===== src/rtl/mem8x32_burst_reader_pkg.sv =====
// Shared types and sizes for the 8 x 32 register-memory burst reader.
package mem8x32_pkg;

  localparam int DEPTH = 8;
  localparam int WIDTH = 32;
  localparam int AW    = $clog2(DEPTH);

  typedef logic [WIDTH-1:0] word_t;
  typedef logic [AW-1:0]    addr_t;

  typedef enum logic {
    IDLE = 1'b0,
    READ = 1'b1
  } rd_state_e;

endpackage


===== src/rtl/mem8x32_burst_reader_rd_out_stage.sv =====
// Registered valid/ready output stage of the burst reader; holds the word under backpressure.
// Optional RD_PARITY_EN adds a parity bit registered alongside rd_data.
module rd_out_stage
  import mem8x32_pkg::*;
(
  input  logic  clk,
  input  logic  resetn,
  input  logic  load,
  input  logic  flush,
  input  logic  rd_ready,
  input  word_t load_data,
  input  addr_t load_addr,
  input  logic  load_last,
  output logic  rd_valid,
  output word_t rd_data,
  output addr_t rd_addr,
`ifdef RD_PARITY_EN
  output logic  rd_parity,
`endif
  output logic  rd_last
);

  always_ff @(posedge clk or negedge resetn) begin
    if (!resetn) begin
      rd_valid <= 1'b0;
      rd_data  <= '0;
      rd_addr  <= '0;
      rd_last  <= 1'b0;
`ifdef RD_PARITY_EN
      rd_parity <= 1'b0;
`endif
    end else if (flush) begin
      // data and address keep their last value on abort
      rd_valid <= 1'b0;
      rd_last  <= 1'b0;
    end else if (load) begin
      rd_valid <= 1'b1;
      rd_data  <= load_data;
      rd_addr  <= load_addr;
      rd_last  <= load_last;
`ifdef RD_PARITY_EN
      rd_parity <= ^load_data;
`endif
    end else if (rd_valid && rd_ready) begin
      rd_valid <= 1'b0;
      rd_last  <= 1'b0;
    end
  end

endmodule


===== src/rtl/mem8x32_burst_reader.sv =====
// Burst read engine for the 8 x 32 register memory: wrapping address walk, valid/ready output.
// Optional RD_PARITY_EN exposes rd_parity (XOR of the registered word).
module mem8x32_burst_reader
  import mem8x32_pkg::*;
(
  input  logic  clk,
  input  logic  resetn,
  input  word_t mem_words [DEPTH],
  input  logic  req_valid,
  output logic  req_ready,
  input  addr_t req_addr,
  input  addr_t req_len,
  output logic  rd_valid,
  input  logic  rd_ready,
  output word_t rd_data,
  output addr_t rd_addr,
  output logic  rd_last,
`ifdef RD_PARITY_EN
  output logic  rd_parity,
`endif
  input  logic  rd_flush,
  output logic  busy
);

  rd_state_e state, state_nxt;
  addr_t     ptr;
  addr_t     rem;
  logic      all_loaded;
  logic      load;
  logic      last_hs;

  // flush wins over a pending load
  assign load    = (state == READ) && !all_loaded && (!rd_valid || rd_ready) && !rd_flush;
  assign last_hs = rd_valid && rd_ready && rd_last;

  always_ff @(posedge clk or negedge resetn) begin
    if (!resetn) begin
      state <= IDLE;
    end else begin
      state <= state_nxt;
    end
  end

  always_comb begin
    state_nxt = state;
    req_ready = 1'b0;
    busy      = 1'b0;
    case (state)
      IDLE: begin
        req_ready = 1'b1;
        if (req_valid) state_nxt = READ;
      end
      READ: begin
        busy = 1'b1;
        if (rd_flush || last_hs) state_nxt = IDLE;
      end
      default: state_nxt = IDLE;
    endcase
  end

  always_ff @(posedge clk or negedge resetn) begin
    if (!resetn) begin
      ptr        <= '0;
      rem        <= '0;
      all_loaded <= 1'b0;
    end else if (state == IDLE && req_valid) begin
      ptr        <= req_addr;
      rem        <= req_len;
      all_loaded <= 1'b0;
    end else if (load) begin
      // DEPTH is a power of two, so the natural AW-bit overflow is the wrap
      ptr <= ptr + addr_t'(1);
      rem <= rem - addr_t'(1);
      if (rem == '0) all_loaded <= 1'b1;
    end
  end

  rd_out_stage u_out (
    .clk       (clk),
    .resetn    (resetn),
    .load      (load),
    .flush     (rd_flush && (state == READ)),
    .rd_ready  (rd_ready),
    .load_data (mem_words[ptr]),
    .load_addr (ptr),
    .load_last (rem == '0),
    .rd_valid  (rd_valid),
    .rd_data   (rd_data),
    .rd_addr   (rd_addr),
`ifdef RD_PARITY_EN
    .rd_parity (rd_parity),
`endif
    .rd_last   (rd_last)
  );

endmodule


===== config.mk =====
export PLATFORM = ihp-sg13g2
export DESIGN_NAME = mem8x32_burst_reader
export DESIGN_NICKNAME = d
export VERILOG_FILES = /design/src/rtl/mem8x32_burst_reader_pkg.sv /design/src/rtl/mem8x32_burst_reader_rd_out_stage.sv /design/src/rtl/mem8x32_burst_reader.sv
export SDC_FILE = /design/constraint.sdc
export NUM_CORES = 1
export LEC_CHECK = 0
export BUFFER_PORTS_ARGS = -buffer_cell sg13g2_buf_2
export CAP_MARGIN = 20
export CORE_MARGIN = 20
export CORE_UTILIZATION = 42
export DETAILED_ROUTE_END_ITERATION = 7
export GPL_TIMING_DRIVEN = 0
export PLACE_DENSITY_LB_ADDON = 0.25
export SYNTH_ARGS = -nofsm -noshare
export SYNTH_HDL_FRONTEND = slang
export SYNTH_SLANG_ARGS = --single-unit

===== constraint.sdc =====
create_clock -name clk -period 0.95 [get_ports clk]
set_input_delay 0.285 -clock clk [delete_from_list [all_inputs] [get_ports clk]]
set_output_delay 0.285 -clock clk [all_outputs]
set_load 0.02 [all_outputs]

==> results of run 1 <==
==> cell families after synthesis <==
kind of cell              Yosys count  synth area share (%)
AOI/OAI and AO/OA                 176                  21.3
and+or+nand+nor                   184                  21.5
xor gates and xnor gates            1                 0.190
muxes                              33                  16.2
DFF                                45                  28.9
buffers and inverters              54                  11.9
==> state kept, by name, indices dropped and copies added, names as in the netlist <==
name and count:
u_out.rd_last 1, all_loaded 1, ptr 3, u_out.rd_addr 3, rem 3, u_out.rd_data 32
state 1, u_out.rd_valid 1
==> worst max-delay path, cell delays in order, from the launching register on <==
cell and delay [ns]:
dfrbpq_2 0.21, buf_16 0.09, buf_16 0.07, buf_16 0.08, buf_16 0.07, buf_16 0.07
o21ai_1 0.11, mux4_1 0.24, o21ai_1 0.08
==> cell type report <==
cell class                      instances  area, um^2  area share, %
Timing Repair Buffer                  384        4580           36.0
Multi-Input combinational cell        394        4550           35.8
Clock inverter                          3        16.3          0.129
Clock buffer                            9         131           1.03
Inverter                                8        59.9          0.472
Buffer                                 44        1160           9.12
Sequential cell                        45        2210           17.4
==> power by group <==
| group | switching, mW | total [mW] | internal (mW) |
|---|---|---|---|
| clock | 0.452 | 0.811 | 0.359 |
| combinational | 4.22 | 9.94 | 5.72 |
| sequential | 0.311 | 4.00 | 3.69 |
==> path summary, 6_finish.rpt <==
check                             startpoint           endpoint  cells after the start  slack, ns
hold / removal                      rd_flush     u_out.rd_valid                      2       0.21
max in group asynchronous             resetn   u_out.rd_addr[2]                      4       0.03
setup / recovery                      ptr[1]  u_out.rd_data[17]                      8      -0.19
hold reg to reg            u_out.rd_data[30]  u_out.rd_data[30]                      2       0.29
min in group asynchronous             resetn  u_out.rd_data[10]                      3       0.61
setup reg to reg                      ptr[1]  u_out.rd_data[17]                      8      -0.19
==> routing by layer <==
metal   up-vias  global-route usage [%]  wire, um
Metal1     2598                       -         -
Metal2     2499                    36.7     17600
Metal3      257                    18.6     12200
Metal4        0                   0.619      1910
Metal5        -                       0         0
==> timing repair <==
action                                  in CTS  in global routing
setup buffers                               20                 10
pin swaps                                   28                 20
resized for setup                          169                 16
endpoints found under the setup margin      43                 52
==> layout by cell type, fill, tap and decap left out, drive strengths merged <==
cell type | synthesis | routed
and3 | 1 | 1
mux2 | 1 | 1
nor4 | 1 | 1
nand2b | 130 | 130
nand3 | 2 | 2
nor3 | 3 | 3
nand2 | 36 | 36
nor2b | 4 | 4
a21o | 2 | 2
a221oi | 3 | 3
o21ai | 166 | 166
nor2 | 4 | 4
or3 | 2 | 2
buf | 46 | 437
inv | 8 | 11
and2 | 1 | 1
a21oi | 3 | 3
dfrbpq | 45 | 45
a22oi | 2 | 2
xnor2 | 1 | 1
mux4 | 32 | 32
==> per-stage QoR <==
step / utilization (%) / total power, mW / setup WS, ns / cells / TNS (ns)
floorplan: - / 8.82 / -0.0515 / 493 / -0.821
global placement: 60.2 / 10.9 / -0.170 / 798 / -12.08
detailed placement: 62.3 / 11.4 / -0.924 / 849 / -33.87
CTS: 72.4 / 14.5 / -0.198 / 879 / -4.92
global route: 73.5 / 15.5 / -0.236 / 887 / -7.51
finish: 73.5 / 14.7 / -0.191 / 887 / -5.32
==> flow_summary.ini, run 1 <==
[finish]
area_growth_pct = 66.4
n_fill_cell = 803
drive_gt1_share_pct = 48.8
nets = 1153
diodes = 0
design_area_mm2 = 0.0127

[sta]
drv_slew = 0
hold_ws_ns = 0.212
worst-slew-pin-transition_ns = 0.268
timing.final.ws_setup_ns = -0.191
finalClockSkew_ns = 0.00708
period_minus_slack_ns = 1.14
clock.fmax_mhz = 876
finalHoldViolCount = 0
min_period_over_period_pct = 120
rsz0062_at_grt = yes
drv_fanout = 0
setup_viol = 45
slew-limit-headroom_pct = 89.3

[clocking]
cts_root_buffer = buf_4
cts_max_level = 3
clkSinkCount = 45
insertion_delay_ns = 0.23
cts_tree = built
numCtsBuffers = 9
cts_hold_buf = 0
path_clk_slew_ns = 0.05
clockBufferDepth = 2

[synthesis]
synth_cell_types = 27
ys_seq_area_share_pct = 28.9
yosysTopAreaCell = dfrbpq_1
synth-seq-cells = 45
synth_nets = 760
synthMostInstantiatedCell = o21ai_1
synth_area_mm2 = 0.00763
synth.area.top_cells = dfrbpq_1, o21ai_1, mux4_1
synth_ff_type = dfrbpq_1
synth_top_area_share_pct = 28.9
syn-mean-instance-area_um2 = 15.5
synth_commonest_cells = o21ai_1, nand2b_1, dfrbpq_1, nand2_1, mux4_1
yosys_warnings = 1
syn_inst = 493

[critical_path]
cp.required_ns = 1.06
crit_fanout = 8
arrival_ns = 1.25
critPathCaptureType = flip-flop
startpoint_type = flip-flop
criticalPathCategory = reg -> reg

[power_and_ir_drop]
vdd_ir_drop_max_mv = 30.0
p_leak_nw = 425
powerDensity_mw_per_mm2 = 1160

[grt]
grt_pass1_vias = 5274
grt_max_degree = 9
antenna_found_initial = 0
grtUsageTotal_pct = 13.4
globalRouteOverflowTotal = 0
grt_first_pass_wirelength_um = 44400

[flow_run]
max-cap-violations = 0

[routing]
drtPass1Iterations = 5
num_vias = 5354
avgViaCountPerCell = 6.04
wirelength_um = 31700
initialDrtViolationCount = 355
wl_per_cell_um = 35.7
route.detailed.drc = 0
antenna_left = 0

[die]
initial_utilization_pct = 44.2
die_h_um = 175
die_x_um = 175
die_area_mm2 = 0.0305
rows = 34
pin_count = 306
core_mm2 = 0.0173
num_tap_cells = 0

[run_status]
status = complete, but fails checks
violations = setup timing

[place]
placed_area_mm2 = 0.0108
port_buffers = 305
place_hpwl_um = 26300
place_congestion = 0.598

[worst_hold_path]
holdCritPathClass = in -> reg
(Power assumes the default switching activity.)
==> inputs of run 2 (changes only) <==
--- a/config.mk
+++ b/config.mk
@@ -9,6 +9,7 @@
 export CAP_MARGIN = 20
 export CORE_MARGIN = 20
 export CORE_UTILIZATION = 42
+export CTS_BUF_LIST = sg13g2_buf_16
 export DETAILED_ROUTE_END_ITERATION = 7
 export GPL_TIMING_DRIVEN = 0
 export PLACE_DENSITY_LB_ADDON = 0.25
==> run 2 against run 1 <==
Compared with the run above: the run still ends with setup timing unresolved; clock-buffer cell count is the same; critical path depth is the same; clock skew down 0.0031 ns; sequential power up 1%; clock power rose by 150%; largest cell class unchanged; largest power group unchanged.
==> flow_summary.ini, run 2 (synthesized netlist as in run 1, its figures left out) <==
[clocking]
cts_hold_buf = 0
clockBufferDepth = 2
numCtsBuffers = 9
cts_root_buffer = buf_16
clkSinkCount = 45
cts_tree = built
insertion_delay_ns = 0.16
path_clk_slew_ns = 0.02
cts_max_level = 3

[critical_path]
r2r-end = u_out.rd_data[14]
r2r_slack_ns = -0.20
cp.required_ns = 0.98
r2r_start = ptr[1]
arrival_ns = 1.18
critPathCaptureType = flip-flop
crit_fanout = 8
rr_worst_depth = 8
criticalPathCategory = reg -> reg
startpoint_type = flip-flop

[sta]
clock.fmax_mhz = 871
finalHoldViolCount = 0
setup_viol = 38
hold_ws_ns = 0.261
fin_tns_setup_ns = -4.17
timing.final.ws_setup_ns = -0.198
finalClockSkew_ns = 0.00396
min_period_over_period_pct = 121
drv_fanout = 0
drv_slew = 0
rsz0062_at_grt = yes
worst-slew-pin-transition_ns = 0.273
slew-limit-headroom_pct = 89.1
period_minus_slack_ns = 1.15

[routing]
wl_metal3_um = 12200
wl_metal2_um = 17600
route.detailed.drc = 0
num_vias = 5481
metal4WireLength_um = 2290
wl_per_cell_um = 35.8
avgViaCountPerCell = 6.12
initialDrtViolationCount = 410
antenna_left = 0
wirelength_um = 32000
drtPass1Iterations = 5

[finish]
most-common-layout-cells = buf_2, o21ai_1, nand2b_1
fin_cells = 895
largest_register_ffs = 32
nets = 1161
drive_gt1_share_pct = 49.1
register_area_mm2 = 0.00221
n_fill_cell = 753
mostFrequentLayoutCell = buf_2
design_area_mm2 = 0.0132
multi_input_area_mm2 = 0.00453
diodes = 0
area_growth_pct = 72.6
registers.top_by_ff_count = u_out.rd_data

[place]
place_hpwl_um = 26300
placed_area_mm2 = 0.0108
place_inst = 849
port_buffers = 305
place_congestion = 0.598

[worst_hold_path]
holdCritPathClass = in -> reg
min_from = rd_flush
min_path_cells = 2
hold_end = u_out.rd_valid

[grt]
grt_max_degree = 9
grt_pass1_vias = 5277
globalRouteOverflowTotal = 0
grt_first_pass_wirelength_um = 43900
grtUsageTotal_pct = 13.3
antenna_found_initial = 0

[power_and_ir_drop]
powerDensity_mw_per_mm2 = 1240
vdd_ir_drop_max_mv = 27.1
p_leak_nw = 412
power_mw = 16.3

[die]
die_h_um = 175
initial_utilization_pct = 44.2
die_area_mm2 = 0.0305
core_mm2 = 0.0173
die_x_um = 175
num_tap_cells = 0
pin_count = 306
rows = 34

[flow_run]
max-cap-violations = 0

[run_status]
violations = setup timing
status = complete, but fails checks
-- run 2: power by group --
group          internal, mW  switching (mW)
clock network          1.39           0.618
registers              3.71           0.333
logic                  6.02            4.27
-- run 2: metrics by stage --
stage                     setup slack (ns)  utilization, %
after floorplan                    -0.0515               -
after global placement              -0.170            60.2
after detailed placement            -0.924            62.3
after CTS                           -0.175            73.0
after global routing                -0.233            76.3
final                               -0.198            76.3
-- run 2: repair_timing --
item                       CTS  global route
setup endpoints to repair   56            52
setup buffers               20            19
gates resized for setup    162            42
pin swaps                   25            33
hold endpoints to repair     0             0
-- run 2: worst max path at each step --
stage,start,end,cells after the start,slack (ns)
floorplan,rd_flush,u_out.rd_addr[1],5,-0.05
global placement,rd_flush,u_out.rd_addr[1],6,-0.17
detailed placement,ptr[1],u_out.rd_data[5],8,-0.92
CTS,ptr[1],u_out.rd_data[17],8,-0.18
global route,ptr[1],u_out.rd_data[14],8,-0.23
finish,ptr[1],u_out.rd_data[14],8,-0.20
-- run 2: per-layer routing --
| metal | global-route usage [%] | vias to the layer above | part of all wire (%) |
|---|---|---|---|
| Metal4 | 0.605 | 3 | 7.1 |
| Metal3 | 18.4 | 308 | 38 |
| Metal5 | 0 | - | 0.072 |
| Metal1 | - | 2614 | - |
| Metal2 | 36.5 | 2556 | 55 |
-- run 2: cell type report --
| class | count | area share [%] |
|---|---|---|
| Timing Repair Buffer | 395 | 37.0 |
| Clock inverter | 3 | 0.124 |
| Sequential cell | 45 | 16.8 |
| Inverter | 8 | 0.358 |
| Clock buffer | 9 | 3.10 |
| Buffer | 41 | 8.25 |
| Multi-Input combinational cell | 394 | 34.4 |
-- run 2: critical path, stage by stage (launching register included) --
cell      delay [ns]
dfrbpq_2        0.21
buf_16          0.09
buf_16          0.07
buf_4           0.09
buf_8           0.07
buf_16          0.07
o21ai_1         0.09
mux4_1          0.23
o21ai_1         0.10
==> inputs of run 3 (changes only) <==
--- a/config.mk
+++ b/config.mk
@@ -5,6 +5,7 @@
 export SDC_FILE = /design/constraint.sdc
 export NUM_CORES = 1
 export LEC_CHECK = 0
+export ABC_AREA = 1
 export BUFFER_PORTS_ARGS = -buffer_cell sg13g2_buf_2
 export CAP_MARGIN = 20
 export CORE_MARGIN = 20
@@ -12,7 +13,7 @@
 export CTS_BUF_LIST = sg13g2_buf_16
 export DETAILED_ROUTE_END_ITERATION = 7
 export GPL_TIMING_DRIVEN = 0
-export PLACE_DENSITY_LB_ADDON = 0.25
+export PLACE_DENSITY = 0.79
 export SYNTH_ARGS = -nofsm -noshare
 export SYNTH_HDL_FRONTEND = slang
 export SYNTH_SLANG_ARGS = --single-unit
==> run 3 against run 2 <==
Compared with the run above: the run still ends with setup timing unresolved; setup slack lost 0.057 ns; largest cell class unchanged; clock-buffer cell count stayed put; critical endpoint is now u_out.rd_data[24]; fmax decreased by 4.7%; power decreased by 1.0%; critical path depth rose by 1.
==> flow_summary.ini, run 3 <==
[die]
num_tap_cells = 0
die_x_um = 177
initial_utilization_pct = 43.8
pin_count = 306
die_area_mm2 = 0.0314
die_h_um = 177
rows = 35
core_mm2 = 0.0181

[clocking]
cts_tree = built
numCtsBuffers = 9
path_clk_slew_ns = 0.03
clkSinkCount = 45
cts_root_buffer = buf_16
clockBufferDepth = 2
insertion_delay_ns = 0.16
cts_max_level = 3

[finish]
registers.top_by_ff_count = u_out.rd_data
largest_register_ffs = 32
register_area_mm2 = 0.00221
most-common-layout-cells = buf_2, nand2_1, nand3_1
multi_input_area_mm2 = 0.00501
fin_cells = 1136
diodes = 0
drive_gt1_share_pct = 41.4
final_util_pct = 74.9
area_growth_pct = 71.0
nets = 1402
n_fill_cell = 905
mostFrequentLayoutCell = buf_2

[routing]
route.detailed.drc = 0
antenna_left = 0
wl_per_cell_um = 32.5
num_vias = 6646
initialDrtViolationCount = 470
drtPass1Iterations = 5
wirelength_um = 36900
avgViaCountPerCell = 5.85

[critical_path]
critPathMaxStageDelay_ns = 0.22
critPathSlowestCell = dfrbpq_2
crit_fanout = 8
critPathCaptureType = flip-flop
cp.required_ns = 0.99
path_cells = buf_1, buf_2, buf_2, nand3_1, nand3_1, nor2b_2, nor2b_1, nand2_1, nand2_1
arrival_ns = 1.25
criticalPathCategory = reg -> reg
startpoint_type = flip-flop

[sta]
hold_ws_ns = 0.289
drv_slew = 0
min_period_over_period_pct = 127
drv_fanout = 0
finalHoldViolCount = 0
rsz0062_at_grt = yes
timing.final.ws_setup_ns = -0.256
slew-limit-headroom_pct = 89.5
clock.fmax_mhz = 829
setup_viol = 41
period_minus_slack_ns = 1.21
fin_tns_setup_ns = -5.33
finalClockSkew_ns = 0.00618
worst-slew-pin-transition_ns = 0.264

[grt]
grtUsageTotal_pct = 14.6
grt_max_degree = 9
grt_pass1_vias = 6340
globalRouteOverflowTotal = 0
grt_first_pass_wirelength_um = 49500
antenna_found_initial = 0

[synthesis]
yosys_warnings = 1
synth-seq-cells = 45
yosysTopAreaCell = dfrbpq_1
synth_commonest_cells = nand2_1, nand3_1, nand2b_1, a21oi_1, nor2b_1
synth_nets = 986
synth_top_area_share_pct = 27.8
ys_seq_area_share_pct = 27.8
synth_ff_type = dfrbpq_1
synth.area.top_cells = dfrbpq_1, nand2_1, nand3_1
synth_area_mm2 = 0.00792
synth_cell_types = 21
syn_inst = 719
synthMostInstantiatedCell = nand2_1
syn-mean-instance-area_um2 = 11.0

[place]
place_inst = 1081
place_congestion = 0.627
port_buffers = 305
place_hpwl_um = 28400

[power_and_ir_drop]
vdd_ir_drop_max_mv = 24.8
p_leak_nw = 412
power_mw = 16.2
powerDensity_mw_per_mm2 = 1190

[run_status]
status = complete, but fails checks
violations = setup timing

[flow_run]
max-cap-violations = 0

[worst_hold_path]
holdCritPathClass = reg -> reg
[run 3: cell types whose count changed after synthesis, moves of 11 or more]
cell / before / now
nand3_1: 2 / 123
a21oi_1: 3 / 56
nand2_1: 36 / 204
buf_8: 19 / 8
inv_1: 8 / 40
nor2_1: 4 / 27
nor2b_1: 2 / 51
mux4_1: 32 / 0
buf_2: 13 / 29
o21ai_1: 166 / 12
nand2b_1: 129 / 90
[run 3: logic make-up after synthesis]
| family | share of synthesized area [%] |
|---|---|
| buf+inv | 10.5 |
| flops | 27.8 |
| compound gates | 8.11 |
| xor+xnor | 0.183 |
| simple gates | 53.4 |
[run 3: per-stage QoR]
stage | instance area [um^2] | worst slack, ns
3_5_place_dp | 11200 | -0.831
3_3_place_gp | 10700 | -0.209
2_1_floorplan | 7980 | 0.00662
5_1_grt | 13500 | -0.297
6_report | 13500 | -0.256
4_1_cts | 13200 | -0.146
[run 3: worst paths after layout]
check | startpoint | end | slack (ns) | cells after the start
min in group asynchronous | resetn | u_out.rd_data[9] | 0.33 | 1
worst min register to register | u_out.rd_data[6] | u_out.rd_data[6] | 0.29 | 2
worst min-delay path | u_out.rd_data[6] | u_out.rd_data[6] | 0.29 | 2
max in group asynchronous | resetn | u_out.rd_addr[0] | 0.02 | 4
worst max-delay path | ptr[1] | u_out.rd_data[24] | -0.26 | 9
worst max register to register | ptr[1] | u_out.rd_data[24] | -0.26 | 9
[run 3: cell type report]
type / count / share of cell area [%]
multi-input combinational: 581 / 37.0
timing repair buffer: 408 / 34.7
sequential: 45 / 16.3
buffer: 46 / 6.87
clock buffer: 9 / 3.01
inverter: 44 / 1.96
clock inverter: 3 / 0.121
[run 3: power by group]
group | internal, mW | total [mW] | switching [mW]
clock network | 1.39 | 2.06 | 0.675
registers | 3.71 | 4.05 | 0.338
logic | 5.00 | 10.1 | 5.07
[run 3: routing by layer]
layer / global-route usage, % / vias up / wire [um]
Metal1: - / 3167 / -
Metal2: 36.0 / 3050 / 18200
Metal3: 23.3 / 421 / 15700
Metal4: 0.668 / 8 / 2950
Metal5: 0 / - / 109
[run 3: worst max-delay path, delay by kind of cell, from the launching register on]
family / cells / cell delay [ns]
and+or+nand+nor: 6 / 0.44
buffers and inverters: 3 / 0.41
DFF: 1 / 0.22
[run 3: repair_timing]
action,CTS,global route
setup buffers,35,12
resized for setup,197,36
endpoints found under the setup margin,46,56
hold buffers,0,0
pin swaps,25,20
